### src/rtl/stopwatch_pkg.sv
// Shared state encoding and widths for the stopwatch sequencing controller.
package stopwatch_pkg;

    typedef enum logic [1:0] {IDLE, RUNNING, PAUSED, LAP} sw_state_t;

    localparam int BCD_W = 8;

endpackage

### src/rtl/stopwatch_ctrl_tick_prescaler.sv
// Divides the system clock to a one-cycle tick every TICK_DIV enabled cycles.
// The count holds while neither enable nor zero is asserted.
module tick_prescaler #(
    parameter int TICK_DIV = 10_000_000
) (
    input  logic clock,
    input  logic rst,
    input  logic enable,
    input  logic zero,
    output logic tick
);

    localparam int CNT_W = (TICK_DIV > 1) ? $clog2(TICK_DIV) : 1;
    localparam logic [CNT_W-1:0] LAST = CNT_W'(TICK_DIV - 1);

    logic [CNT_W-1:0] count;

    always_ff @(posedge clock) begin
        if (rst) begin
            count <= '0;
            tick  <= 1'b0;
        end else begin
            tick <= 1'b0;
            if (zero) begin
                count <= '0;
            end else if (enable) begin
                // The wrap edge raises tick, so it is visible the cycle after.
                if (count == LAST) begin
                    count <= '0;
                    tick  <= 1'b1;
                end else begin
                    count <= count + 1'b1;
                end
            end
        end
    end

endmodule

### src/rtl/stopwatch_ctrl.sv
// Stopwatch sequencing FSM: button pulses -> counter tick/clear, lap hold, display mux.
// Optional lap feature is compiled in with macro STOPWATCH_LAP_EN.
module stopwatch_ctrl
    import stopwatch_pkg::*;
#(
    parameter int TICK_DIV = 10_000_000
) (
    input  logic             clock,
    input  logic             rst,
    input  logic             start_stop,
    input  logic             lap,
    input  logic             clear_btn,
    input  logic [BCD_W-1:0] number,
    output logic             second_tick,
    output logic             counter_clear,
    output logic [BCD_W-1:0] display_number,
    output logic             running,
    output logic             lap_active
);

    sw_state_t state;
    sw_state_t next_state;
    logic      presc_enable;
    logic      presc_zero;

`ifdef STOPWATCH_LAP_EN
    logic [BCD_W-1:0] lap_reg;
    logic             capture;
`endif

    // Prescaler follows the current state, not the pending transition.
    assign presc_enable = (state == RUNNING) || (state == LAP);
    assign presc_zero   = (state == IDLE);

    tick_prescaler #(
        .TICK_DIV (TICK_DIV)
    ) u_prescaler (
        .clock  (clock),
        .rst    (rst),
        .enable (presc_enable),
        .zero   (presc_zero),
        .tick   (second_tick)
    );

    always_ff @(posedge clock) begin
        if (rst) begin
            state <= IDLE;
        end else begin
            state <= next_state;
        end
    end

    // Priority clear_btn > start_stop > lap; a dominated pulse is dropped.
    always_comb begin
        next_state = state;
`ifdef STOPWATCH_LAP_EN
        capture    = 1'b0;
`endif
        case (state)
            IDLE: begin
                if (clear_btn) begin
                    next_state = IDLE;
                end else if (start_stop) begin
                    next_state = RUNNING;
                end
            end
            RUNNING: begin
                if (clear_btn) begin
                    next_state = IDLE;
                end else if (start_stop) begin
                    next_state = PAUSED;
                end else if (lap) begin
`ifdef STOPWATCH_LAP_EN
                    next_state = LAP;
                    capture    = 1'b1;
`else
                    next_state = RUNNING;
`endif
                end
            end
            PAUSED: begin
                if (clear_btn) begin
                    next_state = IDLE;
                end else if (start_stop) begin
                    next_state = RUNNING;
                end
            end
`ifdef STOPWATCH_LAP_EN
            LAP: begin
                if (clear_btn) begin
                    next_state = IDLE;
                end else if (start_stop) begin
                    next_state = PAUSED;
                end else if (lap) begin
                    next_state = RUNNING;
                end
            end
`endif
            default: next_state = IDLE;
        endcase
    end

    // Status outputs are registered from the next state so they line up with state.
    always_ff @(posedge clock) begin
        if (rst) begin
            counter_clear  <= 1'b1;
            running        <= 1'b0;
            display_number <= '0;
        end else begin
            counter_clear <= (next_state == IDLE);
            running       <= (next_state == RUNNING) || (next_state == LAP);
`ifdef STOPWATCH_LAP_EN
            display_number <= (state == LAP) ? lap_reg : number;
`else
            display_number <= number;
`endif
        end
    end

`ifdef STOPWATCH_LAP_EN
    always_ff @(posedge clock) begin
        if (rst) begin
            lap_reg    <= '0;
            lap_active <= 1'b0;
        end else begin
            lap_active <= (next_state == LAP);
            if (next_state == IDLE) begin
                lap_reg <= '0;
            end else if (capture) begin
                lap_reg <= number;
            end
        end
    end
`else
    assign lap_active = 1'b0;
`endif

endmodule
### config.mk
export PLATFORM = asap7
export DESIGN_NAME = stopwatch_ctrl
export DESIGN_NICKNAME = d
export VERILOG_FILES = /design/src/rtl/stopwatch_pkg.sv /design/src/rtl/stopwatch_ctrl_tick_prescaler.sv /design/src/rtl/stopwatch_ctrl.sv
export SDC_FILE = /design/constraint.sdc
export NUM_CORES = 1
export LEC_CHECK = 0
export ABC_CLOCK_PERIOD_IN_PS = 370
export BUFFER_PORTS_ARGS = -buffer_cell BUFx4_ASAP7_75t_R
export CORE_MARGIN = 1
export CORE_UTILIZATION = 45
export CORNER = TC
export DETAILED_ROUTE_END_ITERATION = 16
export PLACE_DENSITY = 0.64
export SETUP_SLACK_MARGIN = 30.0
export SLEW_MARGIN = 10
export SYNTH_ARGS = -nofsm -noshare
export SYNTH_HDL_FRONTEND = slang
export SYNTH_SLANG_ARGS = --single-unit
### constraint.sdc
# times in ps, capacitances in fF
create_clock -name clock -period 370 [get_ports clock]
set_input_delay 55.5 -clock clock [delete_from_list [all_inputs] [get_ports clock]]
set_output_delay 55.5 -clock clock [all_outputs]
set_load 2 [all_outputs]
---- Word level (Yosys, flattened, before mapping) ----
Index checks and enable logic that the tools add are counted.
storage, ports and cells
  register bits after elaboration ......... 37
  output and inout port bits .............. 12
  word-level logic and storage cells ...... 29
cells by class
  $add $sub $neg .......................... 1
  eq/ne operators ......................... 6
  multiplexer cells ....................... 8
  bitwise logic cells ..................... 1
  reductions and logical operators ........ 7
operators with widths
  operator                                                               number
  24-bit by 1-bit adder with 24-bit output, second input constant        1
  24-bit equality test, second input constant                            1
  24-bit two-way mux                                                     1
  2-bit two-way mux                                                      5
  2-bit equality test, second input constant                             3
  2-bit by 1-bit equality test with 1-bit output, second input constant  2
  2-bit logical NOT                                                      2
  2-bit one-hot mux with 2 select lines                                  1
  2-bit OR reduction                                                     2
  3-bit OR reduction                                                     1
  1-bit logical OR                                                       2
  1-bit two-way mux                                                      1
  1-bit inverter                                                         1

---- Logic depth before layout (Yosys ltp) ----
Gate-level depths: netlist of run 1.
  word-level depth ........................ 6
  gate-level depth with buffers ........... 7

---- By module ----
A second synthesis of run 1 with hierarchy kept.
second synthesis, totals
  cell total of the unflattened synthesis .. 178
  area, all modules ....................... 23.372 sq um
modules (own cells, without submodules)
  module          times used  cells each  area each (sq um)
  tick_prescaler  1           133         17.729
  stopwatch_ctrl  1           45          5.642

---- Worst setup path before layout of run 1 ----
OpenSTA, ideal clock, no wires.
  path type ............................... register -> register
  start point ............................. register state[0]
  end point ............................... register u_prescaler.count[10]
  setup time .............................. 14.5 ps
  arrival ................................. 275.7 ps
  path slack .............................. 79.8 ps
  stages on the path, launching flop included .. 8
  buffers on the path ..................... 2
  cells stage by stage .................... DFFHQNx1 > BUFx6f > OR4x1 > OR2x2 > BUFx6f > OR4x1 > XOR2x2 > AND2x4
on the way
  longest elaborated chain between the ends .. 2
  elaborated cells on any way between the ends .. 5
ends and longest elaborated chain
  item                                                                          line                                 source
  start, declared                                                               stopwatch_ctrl.sv:21                 sw_state_t state;
  start signal, assigned                                                        stopwatch_ctrl.sv:49                 state <= next_state;
  2-bit by 1-bit equality test with 1-bit output, or another cell as far along  stopwatch_ctrl.sv:32                 assign presc_enable = (state == RUNNING) || (state == LAP);
  1-bit logical OR or 2-bit OR reduction (tied branches)                        n/a
  end signal, assigned                                                          stopwatch_ctrl_tick_prescaler.sv:32  count <= count + 1'b1;
  end, declared                                                                 stopwatch_ctrl_tick_prescaler.sv:16  logic [CNT_W-1:0] count;
Several ways; a longest one is shown, not always the timed one.
A chain may end at the register's enable or synchronous reset.

---- Worst setup path in the final report of run 1 ----
  start point ............................. register u_prescaler.count[0]
  end point ............................... register u_prescaler.count[16]
on the way
  longest elaborated chain between the ends .. 2
  elaborated cells on any way between the ends .. 3
ends and longest elaborated chain
  item                                                                              line                                                                      source
  24-bit by 1-bit adder with 24-bit output or 24-bit equality test (tied branches)  stopwatch_ctrl_tick_prescaler.sv:32, stopwatch_ctrl_tick_prescaler.sv:28
  24-bit two-way mux *                                                              stopwatch_ctrl_tick_prescaler.sv:28                                       if (count == LAST) begin
Every way passes the cells marked *; elsewhere a longest branch is shown, timed or not.

==> results of run 1 <==
## area by class of cell
class	count	area, sq um	area share (%)
tap	50	1.46	5.52
clock buffer	8	0.889	3.37
timing repair buffer	23	2.33	8.83
tie	1	0.0437	0.166
inverter	19	0.831	3.15
sequential	36	10.5	39.7
multi-input combinational	104	10.4	39.2
## flip-flops by register name (all words and copies together), names as in the netlist
register / flops
u_prescaler.count: 24
display_number: 8
state: 2
counter_clear: 1
u_prescaler.tick: 1
## critical path, stage by stage, from the launching register on
cell and delay [ps]:
DFFHQNx1 70, OR4x1 63, OR3x1 55, OR2x2 42, XOR2x2 37, AND2x2 19
## Yosys cell counts
cell,number,area [sq um]
OR4x1,7,0.714
DFFHQNx1,36,10.5
AND3x1,19,1.66
XOR2x2,4,0.642
OR3x1,14,1.22
NAND3x1,1,0.160
OR2x2,6,0.525
AND2x4,1,0.146
AOI21x1,2,0.233
BUFx3,1,0.0875
BUFx2,4,0.292
AOI211x1,1,0.175
OA211x2,1,0.117
NOR2x1,4,0.350
OAI21x1,6,0.700
AO21x1,1,0.0875
OR5x1,1,0.117
INVx1,19,0.831
XNOR2x2,1,0.160
AO32x1,1,0.117
AND3x2,1,0.102
NOR3x1,2,0.321
AND4x1,2,0.204
BUFx6f,2,0.292
NAND2x1,11,0.962
TIELOx1,1,0.0437
AND2x2,13,1.14
OA21x2,5,0.510
## cell families after synthesis
| logic type | share of synthesized area [%] |
|---|---|
| AOI/OAI and AO/OA | 8.65 |
| xor gates and xnor gates | 3.58 |
| buffers and inverters | 6.70 |
| DFF | 46.8 |
| other | 0.195 |
| and+or+nand+nor | 34.0 |
## layer usage
| layer | global-route usage (%) | up-vias | share of wire, % |
|---|---|---|---|
| M7 | 0 | - | 0 |
| M6 | 0 | 0 | 0 |
| M5 | 1.95 | 0 | 3.5 |
| M4 | 2.28 | 15 | 9.1 |
| M3 | 11.3 | 54 | 45 |
| M2 | 11.8 | 728 | 42 |
| M1 | - | 597 | - |
## how the worst max path moves through the flow
stage	from	end	slack, ps	cells past startpoint
after floorplan	state[0]$_SDFF_PP0_	u_prescaler.count[10]$_SDFFE_PP0P_	80	7
after global placement	u_prescaler.count[0]$_SDFFE_PP0P_	u_prescaler.count[16]$_SDFFE_PP0P_	77	5
after detailed placement	u_prescaler.count[0]$_SDFFE_PP0P_	u_prescaler.count[16]$_SDFFE_PP0P_	73	5
after CTS	u_prescaler.count[0]$_SDFFE_PP0P_	u_prescaler.count[16]$_SDFFE_PP0P_	70	5
after global routing	u_prescaler.count[0]$_SDFFE_PP0P_	u_prescaler.count[16]$_SDFFE_PP0P_	62	5
final	u_prescaler.count[0]$_SDFFE_PP0P_	u_prescaler.count[16]$_SDFFE_PP0P_	70	5
## where the power goes
| group | leakage, nW | internal [W] | switching, W |
|---|---|---|---|
| Sequential | 7.95 | 0.000115 | 0.000000530 |
| Combinational | 14.4 | 0.00000754 | 0.00000531 |
| Clock | 1.09 | 0.0000412 | 0.0000377 |
| Total | 23.5 | 0.000164 | 0.0000435 |
## stage by stage
stage / hold slack (ps) / util [%] / total power (W) / std cells
3_3_place_gp: 65.0 / 53.9 / 0.000134 / 233
5_1_grt: 19.7 / 55.8 / 0.000213 / 241
3_5_place_dp: 65.5 / 53.9 / 0.000134 / 233
6_report: 24.7 / 55.8 / 0.000208 / 241
2_1_floorplan: 61.5 / - / 0.000128 / 167
4_1_cts: 22.7 / 55.8 / 0.000209 / 241
## cell usage in the layout, fill, tap and decap left out, drive strengths merged, types with 2 or more instances in the layout
cell,n
NOR3,2
OR3,14
OR4,7
XOR2,4
OR2,6
DFFHQN,36
AND3,20
BUF,31
INV,19
AND2,14
AOI21,2
NOR2,4
AND4,2
NAND2,11
OAI21,6
OA21,5
==> impl_metrics.yaml, run 1 <==
clock_network:
  clk_path_buf_depth: 2
  cts_tree: "done"
  cts_setup_buffers: 0
  cts.sinks: 36
  cts.clk_slew.worst_paths_ps: 34
  ctsResizeCount: 0
  cts-buffers-inserted: 5
  worstSkewPairLatency_ps: 53
  root_buffer: "BUFx2"
  htreeDepth: 2
  holdBufCountCts: 0
finish:
  area_growth_syn_to_layout_pct: 17.9
  drive_gt1_share_pct: 33.0
  nNetsFinal: 203
  num_antenna_cells: 0
  fill_cells: 248
  final_area_sq_um: 26.4
placed_design:
  io_buffers: 22
  gp_congestion: 0.503
  preCtsSetupSlack_ps: 73.2
  post-dp-hpwl_um: 261
  place_area_sq_um: 25.5
route:
  first_pass_iters: 2
  vias_per_cell: 5.78
  wirelength_m2_um: 142
  dr_wl_m3_um: 153
  routed_wl_um: 340
  dr_total_vias: 1394
  drc: 0
  wl_per_cell_um: 1.41
  drtIter0Drc: 19
  ant_nets: 0
  m4WireLength_um: 31
min_path:
  whs_path_depth: 2
  hold_start: "number[3]"
  hold_end: "display_number[3]$_SDFF_PP0_"
  hp-class: "input port to flop"
timing:
  slew_viol_final: 0
  rsz0062_at_grt: "no"
  fin_crit_ps: 300
  max_freq_ghz: 3.33
  timing.final.crit_share_pct: 81.1
  finalSetupViolCount: 0
  worst_slew_pin_slew_ps: 73.3
  max-slew-margin-rel_pct: 77.1
  setup_ws_ps: 69.9
  setup_tns_ps: 0
  final_hold_viol_count: 0
  final.setup_skew_ps: 4.97
synth:
  synth_seq_area_share_pct: 46.8
  synth_cell_types: 28
  avgSynthCellArea_sq_um: 0.134
  synth_area_sq_um: 22.4
  syn-num-nets: 180
  syn-instance-count: 167
  yosysWarnings: 1
  ys_ff_latch: 36
setup_path:
  r2r-start: "u_prescaler.count[0]$_SDFFE_PP0P_"
  worst_ep_arrival_time_ps: 341
  path_class: "flop to flop"
  cp-start-kind: "flop"
  ff2ff_path_depth: 5
  endpoint_kind: "flop"
  cp.required_ps: 411
  r2r_end: "u_prescaler.count[16]$_SDFFE_PP0P_"
  reg2reg_slack_ps: 70
  path_max_fanout: 7
die:
  die_width_um: 9.06
  die-area_sq_um: 82.0
  row_count: 25
  core-area_sq_um: 47.4
  die_y_um: 9.06
  io_pins: 25
  start_util_pct: 47.3
power:
  p_leak_nw: 23.5
  p_per_area_nw_per_um2: 7860
  ir_drop_mv: 1.74
job:
  cap_violations: 0
global_route:
  grt_pass1_vias: 1378
  overflow: 0
  grt_use_total_pct: 5.63
  grt_max_degree: 21
  grt_pass1_wl_um: 571
outcome:
  outcome: "completed"
(Power assumes the default switching activity.)
==> run 2: changes to the inputs <==
Settings changed: ABC_CLOCK_PERIOD_IN_PS 370 to 286.
Clock period 370 ps to 286 ps, I/O delays scaled along.
==> run 2 against run 1 <==
Clock power down 0.6%. Sequential power increased by 29%. Global-route usage up 0.31 points. Sequential share of layout area down 2.7 points. Cell area rose by 7.4%. Wire length rose by 5.0%. Via count grew 8.2%. Worst setup slack got worse by 39 ps. Fmax rose by 17%. Clock skew fell by 0.12 ps. Worst hold slack worse by 11 ps. Largest cell class unchanged.
==> impl_metrics.yaml, run 2 (synthesized netlist as in run 1, its figures left out) <==
outcome:
  outcome: "completed"
clock_network:
  worstSkewPairLatency_ps: 52
  cts.clk_slew.worst_paths_ps: 31
  cts.sinks: 36
  cts_tree: "done"
  holdBufCountCts: 0
  cts-buffers-inserted: 5
  clk_path_buf_depth: 2
  htreeDepth: 2
  root_buffer: "BUFx2"
job:
  cap_violations: 0
placed_design:
  io_buffers: 22
  post-dp-hpwl_um: 270
  gp_congestion: 0.511
  place_area_sq_um: 26.9
  preCtsSetupSlack_ps: 19.9
timing:
  fin_crit_ps: 256
  final_hold_viol_count: 0
  finalSetupViolCount: 0
  max-slew-margin-rel_pct: 81.4
  timing.final.crit_share_pct: 89.3
  slew_viol_final: 0
  worst_slew_pin_slew_ps: 59.4
  final.setup_skew_ps: 4.86
  max_freq_ghz: 3.91
  rsz0062_at_grt: "yes"
  setup_ws_ps: 30.5
  setup_tns_ps: 0
finish:
  final_area_sq_um: 28.4
  area_growth_syn_to_layout_pct: 26.6
  mostFrequentLayoutCells: "36 x DFFHQNx1, 25 x BUFx3, 22 x BUFx4"
  drive_gt1_share_pct: 41.4
  mostFrequentLayoutCell: "DFFHQNx1"
  nNetsFinal: 227
  fin_util_pct: 59.9
  regMostFlops: "u_prescaler.count"
  largestRegisters: "u_prescaler.count (24), display_number (8), state (2)"
  num_antenna_cells: 0
  largest_reg_flops: 24
die:
  die_y_um: 9.06
  io_pins: 25
  core-area_sq_um: 47.4
  start_util_pct: 47.3
  die_width_um: 9.06
  die-area_sq_um: 82.0
  row_count: 25
power:
  p_leak_nw: 28.3
  p_per_area_nw_per_um2: 8640
  finalPower_w: 0.000245
  ir_drop_mv: 1.84
setup_path:
  path_class: "flop to flop"
  path_max_fanout: 7
  slowest_delay_ps: 58
  slowest_stage: "DFFHQNx1"
  critical_path.cell_chain: "OR4x1, OR3x2, OR2x6, XOR2x2, AND2x2"
  endpoint_kind: "flop"
  cp.required_ps: 327
  cp.buffers_inverters: 0
  cp_top_family: "simple AND/OR/NAND/NOR gates"
  worst_ep_arrival_time_ps: 297
  cp-start-kind: "flop"
route:
  drtIter0Drc: 19
  dr_wl_m3_um: 173
  routed_wl_um: 357
  vias_per_cell: 5.69
  ant_nets: 0
  m4WireLength_um: 18
  first_pass_iters: 3
  drc: 0
  wirelength_m2_um: 141
  wl_per_cell_um: 1.35
  dr_total_vias: 1509
global_route:
  grt_max_degree: 13
  grt_pass1_wl_um: 605
  grt_use_total_pct: 5.93
  overflow: 0
  grt_pass1_vias: 1521
min_path:
  hp-class: "input port to flop"
run 2: cell count changes in the layout (fill, tap and decap cells not counted), sizes merged:
cell  delta
BUF     +24
run 2: path summary, 6_finish.rpt:
check	from	endpoint	slack, ps	depth (start not counted)
worst max-delay path	u_prescaler.count[2]$_SDFFE_PP0P_	u_prescaler.count[16]$_SDFFE_PP0P_	30	5
worst min-delay path	number[3]	display_number[3]$_SDFF_PP0_	13	2
worst max register to register	u_prescaler.count[2]$_SDFFE_PP0P_	u_prescaler.count[16]$_SDFFE_PP0P_	30	5
worst min register to register	u_prescaler.count[18]$_SDFFE_PP0P_	u_prescaler.count[18]$_SDFFE_PP0P_	68	2
run 2: cell type report:
| class | count | area, sq um |
|---|---|---|
| Clock buffer | 8 | 0.627 |
| Fill cell | 255 | 19.0 |
| Inverter | 19 | 0.831 |
| Multi-Input combinational cell | 104 | 10.5 |
| Sequential cell | 36 | 10.5 |
| Tap cell | 50 | 1.46 |
| Tie cell | 1 | 0.0437 |
| Timing Repair Buffer | 47 | 4.43 |
run 2: through the flow:
stage          instances  hold slack (ps)
2_1_floorplan        167             48.9
3_3_place_gp         248             65.4
3_5_place_dp         248             65.1
4_1_cts              261             11.0
5_1_grt              265             8.32
6_report             265             13.3
run 2: worst register-to-register path: stages (launching register included):
cell and delay [ps]:
DFFHQNx1 58, OR4x1 51, OR3x2 50, OR2x6 35, XOR2x2 33, AND2x2 19
run 2: power breakdown:
group	switching (W)	leakage, nW	internal, W	total (W)
Sequential	0.000000702	7.95	0.000149	0.000150
Clock	0.0000474	0.614	0.0000309	0.0000783
Combinational	0.00000690	19.8	0.00000996	0.0000169
run 2: layer usage:
metal / part of all wire, % / GRT usage, %
M7: 0 / 0
M6: 0 / 0
M5: 6.7 / 2.54
M4: 5.0 / 2.38
M3: 48 / 12.1
M2: 39 / 11.8
run 2: timing repair:
item / CTS / global route
endpoints found under the setup margin: 7 / 5
setup buffers: 5 / 4
gates resized for setup: 0 / 1
pin swaps: 3 / 3
==> run 3: changes to the inputs <==
Settings changed: RECOVER_POWER from default to 25.
==> run 3 against run 2 <==
Sequential power barely moved. Power hardly changed. Count of clock-buffer cells in the layout is the same. Global-route usage unchanged. Critical path type unchanged. Largest cell class unchanged. Largest power group unchanged.
==> impl_metrics.yaml, run 3 (synthesized netlist as in run 1, its figures left out) <==
timing:
  fin_crit_ps: 255
  rsz0062_at_grt: "yes"
  final.setup_skew_ps: 4.90
  setup_tns_ps: 0
  final_hold_viol_count: 0
  worst_slew_pin_slew_ps: 59.4
  max-slew-margin-rel_pct: 81.4
  max_freq_ghz: 3.91
  finalSetupViolCount: 0
  timing.final.crit_share_pct: 89.3
  slew_viol_final: 0
power:
  p_leak_nw: 28.3
  p_seq_share_pct: 61.2
  p_sw_share_pct: 22.4
  pwr-share-clk_pct: 31.9
  p_int_w: 0.000190
  power.switching_w: 0.0000549
  ir_drop_mv: 1.84
  p_per_area_nw_per_um2: 8640
  comb_power_share_pct: 6.9
clock_network:
  root_buffer: "BUFx2"
  cts.sinks: 36
  cts_tree: "done"
  clk_path_buf_depth: 2
  cts-buffers-inserted: 5
  cts.clk_slew.worst_paths_ps: 31
  worstSkewPairLatency_ps: 52
  htreeDepth: 2
  holdBufCountCts: 0
finish:
  area_growth_syn_to_layout_pct: 26.5
  nNetsFinal: 227
  drive_gt1_share_pct: 41.4
  regMostFlops: "u_prescaler.count"
  final_area_sq_um: 28.4
  largest_reg_flops: 24
  mostFrequentLayoutCells: "36 x DFFHQNx1, 24 x BUFx3, 22 x BUFx4"
  num_antenna_cells: 0
  largestRegisters: "u_prescaler.count (24), display_number (8), state (2)"
  fin_cells: 265
  mostFrequentLayoutCell: "DFFHQNx1"
placed_design:
  placed_cells: 248
  io_buffers: 22
  gp_congestion: 0.511
  post-dp-hpwl_um: 270
  place_area_sq_um: 26.9
global_route:
  grt_max_degree: 13
  grt-busiest-layer: "M3"
  overflow: 0
  m3_usage_pct: 12.1
  grt_pass1_wl_um: 605
  m4_usage_pct: 2.38
  grt_use_total_pct: 5.93
  use_m2_pct: 11.8
  grt_pass1_vias: 1521
route:
  first_pass_iters: 3
  ant_nets: 0
  vias_per_cell: 5.72
  dr_total_vias: 1515
  drc: 0
  drtIter0Drc: 19
  routed_wl_um: 357
  wl_per_cell_um: 1.35
job:
  cap_violations: 0
die:
  die-area_sq_um: 82.0
  start_util_pct: 47.3
  io_pins: 25
  row_count: 25
  die_y_um: 9.06
  core-area_sq_um: 47.4
  die_width_um: 9.06
setup_path:
  cp.required_ps: 327
  cp-start-kind: "flop"
  path_class: "flop to flop"
  endpoint_kind: "flop"
  worst_ep_arrival_time_ps: 297
  path_max_fanout: 7
min_path:
  hp-class: "input port to flop"
outcome:
  outcome: "completed"
-- run 3: final timing paths --
kind                                            from  slack, ps                            endpoint  cells after the start
setup / recovery   u_prescaler.count[2]$_SDFFE_PP0P_         31  u_prescaler.count[16]$_SDFFE_PP0P_                      5
hold / removal                             number[3]         13        display_number[3]$_SDFF_PP0_                      2
setup reg to reg   u_prescaler.count[2]$_SDFFE_PP0P_         31  u_prescaler.count[16]$_SDFFE_PP0P_                      5
hold reg to reg   u_prescaler.count[18]$_SDFFE_PP0P_         68  u_prescaler.count[18]$_SDFFE_PP0P_                      2
-- run 3: power groups by stage --
stage	combinational (W)	sequential (W)	clock (W)
after detailed placement	0.0000170	0.000157	0
after CTS	0.0000171	0.000150	0.0000800
after global placement	0.0000169	0.000157	0
after floorplan	0.00000879	0.000157	0
after global routing	0.0000176	0.000150	0.0000836
final	0.0000168	0.000150	0.0000783
-- run 3: cell type report --
| class | instances | area, sq um |
|---|---|---|
| Fill cell | 256 | 19.0 |
| Sequential cell | 36 | 10.5 |
| Multi-Input combinational cell | 104 | 10.5 |
| Timing Repair Buffer | 47 | 4.42 |
| Tap cell | 50 | 1.46 |
| Inverter | 19 | 0.831 |
| Clock buffer | 8 | 0.627 |
| Tie cell | 1 | 0.0437 |
-- run 3: per-stage QoR --
stage | util [%] | setup slack, ps | power (W) | hold WS, ps
3_5_place_dp | 56.9 | 19.9 | 0.000174 | 65.1
5_1_grt | 59.8 | 25.4 | 0.000251 | 8.32
2_1_floorplan | - | -1.76 | 0.000165 | 48.9
3_3_place_gp | 56.9 | 22.3 | 0.000173 | 65.4
6_report | 59.8 | 30.6 | 0.000245 | 13.3
4_1_cts | 59.1 | 28.5 | 0.000247 | 11.0
-- run 3: critical path, cell delays in order, from the launching register on --
cell,delay (ps)
DFFHQNx1,58
OR4x1,51
OR3x2,49
OR2x6,34
XOR2x2,33
AND2x2,19
-- run 3: timing repair --
action,4_1_cts,5_1_grt
setup buffers,5,4
endpoints found under the hold margin,0,0
setup endpoints to repair,7,5
resized for setup,0,1
pin swaps,3,3
-- run 3: routing by layer --
metal  vias up  wire length [um]
M6           0                 0
M7           -                 0
M2         802               140
M1         645                 -
M5           0                24
M3          46               174
M4          22                19
